--- src/rtl/keypad_scanner.sv ---
// 4x4 hex keypad scanner: column scan, press/release debounce, one pulse per key.
// Define KEYPAD_ENTRY_EN to build the 32-bit digit entry shift register.
module keypad_scanner #(
    parameter int SCAN_BITS    = 17,
    parameter int DEBOUNCE_CNT = 500000
) (
    input  logic        clock,
    input  logic        reset,
    input  logic [3:0]  rows,
    output logic [3:0]  cols,
    input  logic        entry_clear,
    output logic        key_valid,
    output logic [3:0]  key_code,
    output logic        key_held,
    output logic [31:0] entry
);

    localparam int CNT_W = $clog2(DEBOUNCE_CNT + 1);

    localparam logic [1:0] ST_SCAN     = 2'd0;
    localparam logic [1:0] ST_DEBOUNCE = 2'd1;
    localparam logic [1:0] ST_HELD     = 2'd2;
    localparam logic [1:0] ST_RELEASE  = 2'd3;

    logic [3:0]           sync_q, rs_q;
    logic [1:0]           state_q, state_d;
    logic [1:0]           col_q, col_d;
    logic [1:0]           row_q, row_d;
    logic [SCAN_BITS-1:0] dwell_q, dwell_d;
    logic [CNT_W-1:0]     cnt_q, cnt_d;
    logic                 key_valid_q, key_valid_d;
    logic [3:0]           key_code_q, key_code_d;
    logic                 key_held_q, key_held_d;
    logic                 row_low;
    logic [1:0]           first_low;

    function automatic logic [3:0] key_lookup(input logic [1:0] r, input logic [1:0] c);
        case ({r, c})
            4'h0: key_lookup = 4'h1;  4'h1: key_lookup = 4'h2;
            4'h2: key_lookup = 4'h3;  4'h3: key_lookup = 4'hA;
            4'h4: key_lookup = 4'h4;  4'h5: key_lookup = 4'h5;
            4'h6: key_lookup = 4'h6;  4'h7: key_lookup = 4'hB;
            4'h8: key_lookup = 4'h7;  4'h9: key_lookup = 4'h8;
            4'hA: key_lookup = 4'h9;  4'hB: key_lookup = 4'hC;
            4'hC: key_lookup = 4'h0;  4'hD: key_lookup = 4'hF;
            4'hE: key_lookup = 4'hE;  default: key_lookup = 4'hD;
        endcase
    endfunction

    assign row_low = ~rs_q[row_q];

    always_comb begin
        if (!rs_q[0])      first_low = 2'd0;
        else if (!rs_q[1]) first_low = 2'd1;
        else if (!rs_q[2]) first_low = 2'd2;
        else               first_low = 2'd3;
    end

    always_comb begin
        state_d     = state_q;
        col_d       = col_q;
        row_d       = row_q;
        dwell_d     = dwell_q;
        cnt_d       = cnt_q;
        key_valid_d = 1'b0;
        key_code_d  = key_code_q;
        key_held_d  = key_held_q;
        case (state_q)
            ST_SCAN: begin
                if (dwell_q == '1) begin
                    dwell_d = '0;
                    if (rs_q != 4'hF) begin
                        row_d   = first_low;
                        cnt_d   = '0;
                        state_d = ST_DEBOUNCE;
                    end else begin
                        col_d = col_q + 2'd1;
                    end
                end else begin
                    dwell_d = dwell_q + 1'b1;
                end
            end
            ST_DEBOUNCE: begin
                if (!row_low) begin
                    state_d = ST_SCAN;
                    col_d   = col_q + 2'd1;
                    dwell_d = '0;
                end else if (cnt_q == CNT_W'(DEBOUNCE_CNT)) begin
                    // Row stayed low from the capture edge through the full count.
                    key_valid_d = 1'b1;
                    key_code_d  = key_lookup(row_q, col_q);
                    key_held_d  = 1'b1;
                    state_d     = ST_HELD;
                end else begin
                    cnt_d = cnt_q + 1'b1;
                end
            end
            ST_HELD: begin
                if (!row_low) begin
                    cnt_d   = CNT_W'(1);
                    state_d = ST_RELEASE;
                end
            end
            default: begin
                if (row_low) begin
                    state_d = ST_HELD;
                end else if (cnt_q == CNT_W'(DEBOUNCE_CNT - 1)) begin
                    key_held_d = 1'b0;
                    col_d      = col_q + 2'd1;
                    dwell_d    = '0;
                    state_d    = ST_SCAN;
                end else begin
                    cnt_d = cnt_q + 1'b1;
                end
            end
        endcase
    end

    always_ff @(posedge clock or posedge reset) begin
        if (reset) begin
            sync_q      <= 4'hF;
            rs_q        <= 4'hF;
            state_q     <= ST_SCAN;
            col_q       <= 2'd0;
            row_q       <= 2'd0;
            dwell_q     <= '0;
            cnt_q       <= '0;
            key_valid_q <= 1'b0;
            key_code_q  <= 4'h0;
            key_held_q  <= 1'b0;
        end else begin
            sync_q      <= rows;
            rs_q        <= sync_q;
            state_q     <= state_d;
            col_q       <= col_d;
            row_q       <= row_d;
            dwell_q     <= dwell_d;
            cnt_q       <= cnt_d;
            key_valid_q <= key_valid_d;
            key_code_q  <= key_code_d;
            key_held_q  <= key_held_d;
        end
    end

`ifdef KEYPAD_ENTRY_EN
    logic [31:0] entry_q, entry_d;

    // Clear wins over a digit arriving in the same cycle.
    always_comb begin
        entry_d = entry_q;
        if (entry_clear)      entry_d = 32'h0;
        else if (key_valid_q) entry_d = {entry_q[27:0], key_code_q};
    end

    always_ff @(posedge clock or posedge reset) begin
        if (reset) entry_q <= 32'h0;
        else       entry_q <= entry_d;
    end

    assign entry = entry_q;
`else
    logic unused_entry_clear;
    assign unused_entry_clear = entry_clear;
    assign entry = 32'h0;
`endif

    assign cols      = ~(4'b0001 << col_q);
    assign key_valid = key_valid_q;
    assign key_code  = key_code_q;
    assign key_held  = key_held_q;

endmodule

--- config.mk ---
export PLATFORM = asap7
export DESIGN_NAME = keypad_scanner
export DESIGN_NICKNAME = d
export VERILOG_FILES = /design/src/rtl/keypad_scanner.sv
export SDC_FILE = /design/constraint.sdc
export NUM_CORES = 1
export LEC_CHECK = 0
export ABC_CLOCK_PERIOD_IN_PS = 1030
export BUFFER_PORTS_ARGS = -buffer_cell BUFx2_ASAP7_75t_R
export CAP_MARGIN = 0
export CORE_MARGIN = 0.5
export CORE_UTILIZATION = 50
export CORNER = TC
export CTS_CLUSTER_DIAMETER = 15
export DETAILED_ROUTE_END_ITERATION = 10
export MAX_ROUTING_LAYER = M5
export PLACE_DENSITY = 0.79
export SYNTH_ARGS = -nofsm -noshare
export SYNTH_HDL_FRONTEND = slang
export SYNTH_SLANG_ARGS = --single-unit
--- constraint.sdc ---
# times in ps, capacitances in fF
create_clock -name clock -period 1030 [get_ports clock]
set_input_delay 257.5 -clock clock [delete_from_list [all_inputs] [get_ports clock]]
set_output_delay 257.5 -clock clock [all_outputs]
set_load 2 [all_outputs]
--- asap7_excerpts/config.mk ---
# From asap7/config.mk (excerpt)
# The design's config.mk overrides what is set with ?=.
export DONT_USE_CELLS          = *x1p*_ASAP7* *xp*_ASAP7*
export DONT_USE_CELLS          += SDF* ICG*
export IO_PLACER_H             ?= M4
export IO_PLACER_V             ?= M5
export PLACE_DENSITY ?= 0.60
export MIN_ROUTING_LAYER       ?= M2
export MIN_CLK_ROUTING_LAYER   ?= M4
export MAX_ROUTING_LAYER       ?= M7
--- asap7_excerpts/tech.lef ---
# From asap7/lef/asap7_tech_1x_201209.lef (excerpt)
LAYER M1
  TYPE ROUTING ;
  DIRECTION VERTICAL ;
  PITCH 0.036 ;
  WIDTH 0.018 ;
END M1
LAYER M2
  TYPE ROUTING ;
  DIRECTION HORIZONTAL ;
  WIDTH 0.018 ;
  PITCH 0.045 0.036 ;
END M2
LAYER M3
  TYPE ROUTING ;
  DIRECTION VERTICAL ;
  PITCH 0.036 ;
  WIDTH 0.018 ;
END M3
LAYER M4
  TYPE ROUTING ;
  DIRECTION HORIZONTAL ;
  PITCH 0.048 ;
  WIDTH 0.024 ;
END M4
LAYER M5
  TYPE ROUTING ;
  DIRECTION VERTICAL ;
  PITCH 0.048 ;
  WIDTH 0.024 ;
END M5
LAYER M6
  TYPE ROUTING ;
  DIRECTION HORIZONTAL ;
  PITCH 0.064 ;
  WIDTH 0.032 ;
END M6
LAYER M7
  TYPE ROUTING ;
  DIRECTION VERTICAL ;
  PITCH 0.064 ;
  WIDTH 0.032 ;
  TYPE ROUTING ;
  DIRECTION VERTICAL ;
END M7
# From asap7/lef/asap7sc7p5t_28_R_1x_220121a.lef (excerpt)
SITE asap7sc7p5t
  CLASS CORE ;
  SIZE 0.054 BY 0.270 ;
END asap7sc7p5t
--- asap7_excerpts/setRC.tcl ---
# From asap7/setRC.tcl (excerpt)
# Resistance in kohm and capacitance in fF, per um of wire. Final timing uses extracted values instead.
set_layer_rc -layer M2 -resistance 4.62311E-02 -capacitance 1.84542E-01
set_layer_rc -layer M3 -resistance 3.63251E-02 -capacitance 1.53955E-01
set_layer_rc -layer M4 -resistance 2.03083E-02 -capacitance 1.89434E-01
set_layer_rc -layer M5 -resistance 1.93005E-02 -capacitance 1.71593E-01
set_layer_rc -layer M6 -resistance 1.18619E-02 -capacitance 1.76146E-01
set_layer_rc -layer M7 -resistance 1.25311E-02 -capacitance 1.47030E-01
set_wire_rc -signal -resistance 3.23151E-02 -capacitance 1.73323E-01
set_wire_rc -clock -resistance 5.13971E-02 -capacitance 1.44549E-01
--- asap7_excerpts/cells.lib ---
/* Excerpt of the cell library that the flow read, with its values unchanged. It holds, for a
   selection of cell families, the type with the most instances after synthesis. Some cells of the
   worst setup path after layout are included. Delay tables are given for some arcs of that path. Of
   an arc's conditions, only those that set its delay on the path are kept. Units and nominal
   conditions, the same in each file, are given once. Other cells, attributes and tables are
   omitted. */
/* asap7/lib/NLDM/asap7sc7p5t_AO_RVT_TT_nldm_211120.lib.gz */
library (asap7sc7p5t_AO_RVT_TT_nldm_211120) {
  delay_model : table_lookup;
  capacitive_load_unit (1,ff);
  leakage_power_unit : "1pW";
  time_unit : "1ps";
  voltage_unit : "1V";
  nom_temperature : 25;
  nom_voltage : 0.7;
  operating_conditions (PVT_0P7V_25C) {
    process : 1;
    temperature : 25;
    voltage : 0.7;
  }
  lu_table_template (delay_template_7x7_x1) {
    variable_1 : input_net_transition;
    variable_2 : total_output_net_capacitance;
  }
  cell (AO221x2_ASAP7_75t_R) {
    area : 0.16038;
    pin (Y) {
      direction : output;
      function : "(A1 * A2) + (B1 * B2) + (C)";
      timing () {
        related_pin : "B2";
        timing_sense : positive_unate;
        timing_type : combinational;
        when : "(A1 * !A2 * B1 * !C)";
        cell_rise (delay_template_7x7_x1) {
          index_1 ("5, 10, 20, 40, 80, 160, 320");
          index_2 ("1.44, 2.88, 5.76, 11.52, 23.04, 46.08, 92.16");
          values ( \
            "28.0148, 32.2617, 39.2722, 51.5937, 74.7891, 120.487, 211.598", \
            "29.165, 33.4181, 40.4315, 52.7428, 75.9417, 121.64, 212.747", \
            "31.3372, 35.5726, 42.5885, 54.8946, 78.1047, 123.807, 214.921", \
            "35.8207, 40.0598, 47.0963, 59.4248, 82.6372, 128.341, 219.457", \
            "42.9165, 47.3447, 54.5251, 67.0167, 90.2777, 135.991, 227.111", \
            "53.3461, 57.9865, 65.4399, 78.0981, 101.507, 147.335, 238.444", \
            "67.6659, 72.7881, 80.7139, 93.7493, 117.325, 163.17, 254.537" \
          );
        }
      }
    }
    pin (A1) {
      direction : input;
      capacitance : 0.47135;
      rise_capacitance : 0.464397;
      fall_capacitance : 0.47135;
    }
    pin (A2) {
      direction : input;
      capacitance : 0.437134;
      rise_capacitance : 0.435145;
      fall_capacitance : 0.437134;
    }
    pin (B1) {
      direction : input;
      capacitance : 0.517559;
      rise_capacitance : 0.51737;
      fall_capacitance : 0.517559;
    }
    pin (B2) {
      direction : input;
      capacitance : 0.484716;
      rise_capacitance : 0.484716;
      fall_capacitance : 0.479205;
    }
    pin (C) {
      direction : input;
      capacitance : 0.481283;
      rise_capacitance : 0.474707;
      fall_capacitance : 0.481283;
    }
  }
}
/* asap7/lib/NLDM/asap7sc7p5t_INVBUF_RVT_TT_nldm_220122.lib.gz */
library (asap7sc7p5t_INVBUF_RVT_TT_nldm_211120) {
  lu_table_template (delay_template_7x7_x1) {
    variable_1 : input_net_transition;
    variable_2 : total_output_net_capacitance;
  }
  cell (BUFx2_ASAP7_75t_R) {
    area : 0.0729;
    leakage_power () {
      value : 136.426;
    }
    pin (Y) {
      direction : output;
      function : "A";
    }
    pin (A) {
      direction : input;
      capacitance : 0.534279;
      rise_capacitance : 0.534279;
      fall_capacitance : 0.53423;
    }
  }
  cell (BUFx3_ASAP7_75t_R) {
    area : 0.08748;
    pin (Y) {
      direction : output;
      function : "A";
      timing () {
        related_pin : "A";
        timing_sense : positive_unate;
        timing_type : combinational;
        cell_fall (delay_template_7x7_x1) {
          index_1 ("5, 10, 20, 40, 80, 160, 320");
          index_2 ("1.44, 2.88, 5.76, 11.52, 23.04, 46.08, 92.16");
          values ( \
            "16.6395, 18.8667, 22.6254, 29.2754, 41.9648, 67.0208, 116.975", \
            "18.3329, 20.5664, 24.3236, 30.9962, 43.6936, 68.7655, 118.733", \
            "22.0225, 24.2364, 27.9728, 34.4761, 47.1618, 72.2073, 122.171", \
            "28.2286, 30.5576, 34.4179, 41.1153, 53.6814, 78.6843, 128.637", \
            "36.802, 39.3076, 43.3931, 50.3196, 63.009, 88.0221, 137.98", \
            "48.5232, 51.374, 55.7983, 62.9923, 75.8811, 100.929, 150.946", \
            "64.3952, 67.6884, 72.6856, 80.5673, 93.6845, 118.575, 168.232" \
          );
        }
      }
    }
    pin (A) {
      direction : input;
      capacitance : 0.62959;
      rise_capacitance : 0.62959;
      fall_capacitance : 0.629566;
    }
  }
  cell (INVx1_ASAP7_75t_R) {
    area : 0.04374;
    leakage_power () {
      value : 51.1588;
    }
    pin (Y) {
      direction : output;
      function : "!A";
    }
    pin (A) {
      direction : input;
      capacitance : 0.619928;
      rise_capacitance : 0.619928;
      fall_capacitance : 0.619647;
    }
  }
}
/* asap7/lib/NLDM/asap7sc7p5t_SEQ_RVT_TT_nldm_220123.lib */
library (asap7sc7p5t_SEQ_RVT_TT_nldm_220123) {
  lu_table_template (delay_template_7x7) {
    variable_1 : input_net_transition;
    variable_2 : total_output_net_capacitance;
  }
  cell (DFFASRHQNx1_ASAP7_75t_R) {
    area : 0.37908;
    leakage_power () {
      value : 288.555;
    }
    pin (QN) {
      direction : output;
      function : "IQN";
      timing () {
        related_pin : "CLK";
        timing_sense : non_unate;
        timing_type : rising_edge;
        cell_fall (delay_template_7x7) {
          index_1 ("5, 10, 20, 40, 80, 160, 320");
          index_2 ("0.72, 1.44, 2.88, 5.76, 11.52, 23.04, 46.08");
          values ( \
            "52.3163, 58.133, 67.2161, 80.6453, 102.26, 141.037, 216.121", \
            "54.0278, 59.8579, 68.9454, 82.3745, 103.994, 142.767, 217.848", \
            "57.3852, 63.2169, 72.3062, 85.7377, 107.359, 146.133, 221.215", \
            "63.0432, 68.8819, 77.9739, 91.4094, 113.046, 151.79, 226.828", \
            "71.2421, 77.1001, 86.1947, 99.6339, 121.274, 160.028, 235.072", \
            "82.509, 88.3227, 97.4044, 110.844, 132.466, 171.227, 246.26", \
            "97.6352, 103.419, 112.47, 125.896, 147.549, 186.348, 261.403" \
          );
        }
      }
    }
    pin (CLK) {
      direction : input;
      capacitance : 0.462899;
      rise_capacitance : 0.462899;
      fall_capacitance : 0.461096;
    }
    pin (D) {
      direction : input;
      capacitance : 0.561679;
      rise_capacitance : 0.561679;
      fall_capacitance : 0.558755;
    }
    pin (RESETN) {
      direction : input;
      capacitance : 0.73979;
      rise_capacitance : 0.73979;
      fall_capacitance : 0.737324;
    }
    pin (SETN) {
      direction : input;
      capacitance : 1.07945;
      rise_capacitance : 1.07724;
      fall_capacitance : 1.07945;
    }
    ff (IQN,IQNN) {
      clear : "!SETN";
      clocked_on : "CLK";
      next_state : "!D";
      preset : "!RESETN";
    }
  }
}
/* asap7/lib/NLDM/asap7sc7p5t_SIMPLE_RVT_TT_nldm_211120.lib.gz */
library (asap7sc7p5t_SIMPLE_RVT_TT_nldm_211120) {
  cell (OR3x1_ASAP7_75t_R) {
    area : 0.08748;
    leakage_power () {
      value : 98.7865;
    }
    pin (Y) {
      direction : output;
      function : "(A) + (B) + (C)";
    }
    pin (A) {
      direction : input;
      capacitance : 0.591509;
      rise_capacitance : 0.591509;
      fall_capacitance : 0.589412;
    }
    pin (B) {
      direction : input;
      capacitance : 0.553062;
      rise_capacitance : 0.541743;
      fall_capacitance : 0.553062;
    }
    pin (C) {
      direction : input;
      capacitance : 0.553348;
      rise_capacitance : 0.540973;
      fall_capacitance : 0.553348;
    }
  }
}
# --- The excerpt's cells in the synthesized netlist ---
synth_cells_by_type:
  columns: ["cell_type", "n", "area_um2"]
  rows:
  - ["BUFx2", 62, 4.520]
  - ["INVx1", 59, 2.581]
  - ["DFFASRHQNx1", 56, 21.228]
  - ["OR3x1", 29, 2.537]
  - ["AO221x2", 1, 0.160]
  - ["BUFx3", 1, 0.087]
  - ["other types (31)", 212, 24.217]
  - ["total", 420, 55.331]

# --- Cell delays on the worst setup path of the routed design ---
# Loads are pin plus wire capacitance. Wire resistance can move a delay away from a plain table lookup.
layout_path_start:
  path_type: "register -> register"
  launch_clk_at_ps: 60.7
layout_path_arcs:
  columns: ["cell_type", "pins", "edge_in_out", "wire_delay_in_ps", "input_transition_ps", "fanout", "output_load_fF", "cell_delay_ps", "t_out_ps"]
  rows:
  - ["DFFASRHQNx1", "CLK -> QN", "rise -> fall", 0.0, 49.9, 1, 0.67, 64.7, 125.4]
  - ["BUFx3", "A -> Y", "fall -> fall", 0.1, 20.3, 32, 31.73, 52.2, 177.6]
  - ["INVx1", "A -> Y", "fall -> rise", 9.7, 88.4, 16, 13.70, 87.6, 275.0]
  - ["OA21x2", "B -> Y", "rise -> rise", 5.1, 137.9, 3, 2.76, 45.1, 325.2]
  - ["AO32x1", "B2 -> Y", "rise -> rise", 0.1, 20.2, 21, 27.44, 131.6, 456.9]
  - ["OR2x2", "B -> Y", "rise -> rise", 2.4, 258.7, 19, 14.60, 82.7, 541.9]
  - ["AO221x2", "B2 -> Y", "rise -> rise", 1.1, 73.2, 1, 0.69, 39.4, 582.5]
layout_capture:
  t_arrival_ps: 582.5
  required_time_ps: 1075.7
  setup_slack_ps: 493.2

==> results.toml <==
[logic_synthesis]
synth.distinct_cells = 37
avgSynthCellArea_sq_um = 0.1317
netlist_area_sq_um = 55.33
yosysWarnings = 1
synth_ff_type = "DFFASRHQNx1"
netlist_instances = 420
ys_ff_latch = 56
async_reset_ff_frac = 1.000
ys_seq_area_frac = 0.3837

[worst_hold_path]
hold_path_class = "reg -> reg"

[placed_design]
gp_congestion = 0.5551
portBuffers = 15
dp_hpwl_um = 623.9

[detailed_routing]
via_count = 3646
drc = 0
ant_nets = 0
first_pass_iters = 4
first_iter_violations = 97
vias_per_cell = 6.715
wire_per_inst_um = 1.632
routed_wl_um = 886

[clocking]
cts_buffer_depth = 2
clk_pin_slew_ps = 55
post_cts_resized = 0
ctsHtreeMaxLevel = 2
clk_latency_ps = 63
cts.hold.buffers_added = 0
numCtsBuffers = 5
clkSinkCount = 56
cts_tree = "done"
root_buffer = "BUFx2"
post-cts-setup-buffers = 0

[timing]
slew_viol_final = 0
skew_ps = 8.414
final_hold_viol_count = 0
clock.fmax_mhz = 1863
min_period_ps = 536.8
setup_violations = 0
maxSlewHeadroom = 0.1904
tns_ps = 0
rsz0062_at_grt = "no"
worst_pin_slew_ps = 259.1
post-route-period-util = 0.5212

[run]
maxCapViolCount = 0

[global_route]
grt_max_degree = 57
grt_pass1_vias = 3385
grtUsageTotal = 0.1106
grt_overflow = 0
grt_pass1_wl_um = 1532

[layout]
area_delta_synth_final_pct = 5.507
final_common_cell = "INVx1"
final_nets = 473
final_core_util = 0.5431
layout-drive-gt1-share = 0.1863
mostFrequentLayoutCells = "INVx1 (58), DFFASRHQNx1 (56), TIEHIx1 (56), TIELOx1 (32), OR3x1 (29)"
diodes = 0

[critical_path]
worstSetupStartpointType = "register"
crit_type = "reg -> reg"
end_kind = "register"
worstPathMaxFanout = 32
critPathRequiredTime_ps = 1076
cp.arrival_ps = 583

[pwr]
ir_worst_vdd_v = 0.0005372
powerDensity_nw_per_um2 = 1277
p_leak_nw = 41.67

[die]
core_area_sq_um = 107.5
die_h_um = 11.52
rows = 38
die_width_um = 11.52
start_util = 0.5148
io_pins = 49
die_area_sq_um = 132.7

[outcome]
status = "finished clean"
-- worst max-delay path: stages, from the launching register on --
cell and delay [ps]:
DFFASRHQNx1 65, BUFx3 52, INVx1 88, OA21x2 45, AO32x1 132, OR2x2 83, AO221x2 39
-- cell usage after synthesis, types with 3 or more instances --
library cell / count / area [sq um]
AND3x1: 13 / 1.137
NAND2x1: 20 / 1.750
OA31x2: 3 / 0.6561
OA21x2: 9 / 0.9185
INVx1: 59 / 2.581
XNOR2x2: 11 / 1.764
NOR3x1: 17 / 2.726
OR2x2: 15 / 1.312
OR4x1: 8 / 0.8165
BUFx2: 62 / 4.520
NAND3x1: 4 / 0.6415
AND4x1: 11 / 1.123
AND2x2: 13 / 1.137
OAI21x1: 7 / 0.8165
DFFASRHQNx1: 56 / 21.23
AO221x1: 16 / 2.333
OA211x2: 4 / 0.4666
AO21x1: 6 / 0.5249
AOI21x1: 5 / 0.5832
AOI22x1: 3 / 0.4374
OR5x1: 5 / 0.5832
OR3x1: 29 / 2.537
NOR2x1: 25 / 2.187
AND5x1: 6 / 0.6998
-- through the flow --
stage          worst slack [ps]  instances  hold slack [ps]  power, mW  instance area [sq um]
6_report                  493.2        543            35.96    0.07456                  58.38
4_1_cts                   503.9        543            38.67    0.07485                  58.38
3_3_place_gp              515.0        535            46.64    0.04512                  57.66
5_1_grt                   475.1        543            39.55    0.07715                  58.38
2_1_floorplan             545.5        506            46.63    0.04648                  59.09
3_5_place_dp              510.2        535            46.91    0.04516                  57.66
-- kinds of logic after synthesis --
kind of cell / share of synthesized area
compound gates: 0.1373
fa+ha+maj: 0.002372
flops: 0.3837
simple gates: 0.3030
buf+inv: 0.1373
xor+xnor: 0.03478
other cells: 0.001581
-- metal layers --
layer | vias up | wire, um | track usage
M1 | 1382 | - | -
M2 | 2022 | 323 | 0.2059
M3 | 205 | 463 | 0.1710
M4 | 37 | 73 | 0.01856
M5 | 0 | 26 | 0.02072
M6 | 0 | 0 | -
M7 | - | 0 | -
-- cell type report --
type	count	area, sq um
tie	88	3.849
tap	76	2.216
clock buffer	6	0.5395
inverter	59	2.595
multi-input combinational	238	26.42
fill	559	49.11
clock inverter	2	0.1750
timing repair buffer	18	1.356
sequential	56	21.23
-- registers in the layout, indices dropped and copies added, names as in the netlist --
signal     count
key_code       4
rs_q           4
key_valid      1
col_q          2
sync_q         4
key_held       1
dwell_q       17
cnt_q         19
row_q          2
state_q        2
-- power by group --
group          internal [mW]  leakage (nW)  switching [mW]
clock network        0.00937         0.784          0.0215
logic               0.000656          32.5         0.00485
registers             0.0379          8.38        0.000267
-- path summary, 6_finish.rpt --
path                                        start  slack (ps)  depth (start not counted)                      to
min in group asynchronous                   reset         235                          3  state_q[0]$_DFFE_PP0P_
max                        state_q[0]$_DFFE_PP0P_         493                          6   cnt_q[18]$_DFFE_PP0P_
min reg2reg                   sync_q[2]$_DFF_PP1_          36                          1       rs_q[2]$_DFF_PP1_
max reg2reg                state_q[0]$_DFFE_PP0P_         493                          6   cnt_q[18]$_DFFE_PP0P_
max in group asynchronous                   reset         704                          3     sync_q[3]$_DFF_PP1_
min                           sync_q[2]$_DFF_PP1_          36                          1       rs_q[2]$_DFF_PP1_
Note: power is estimated with default switching activity, not from simulation.
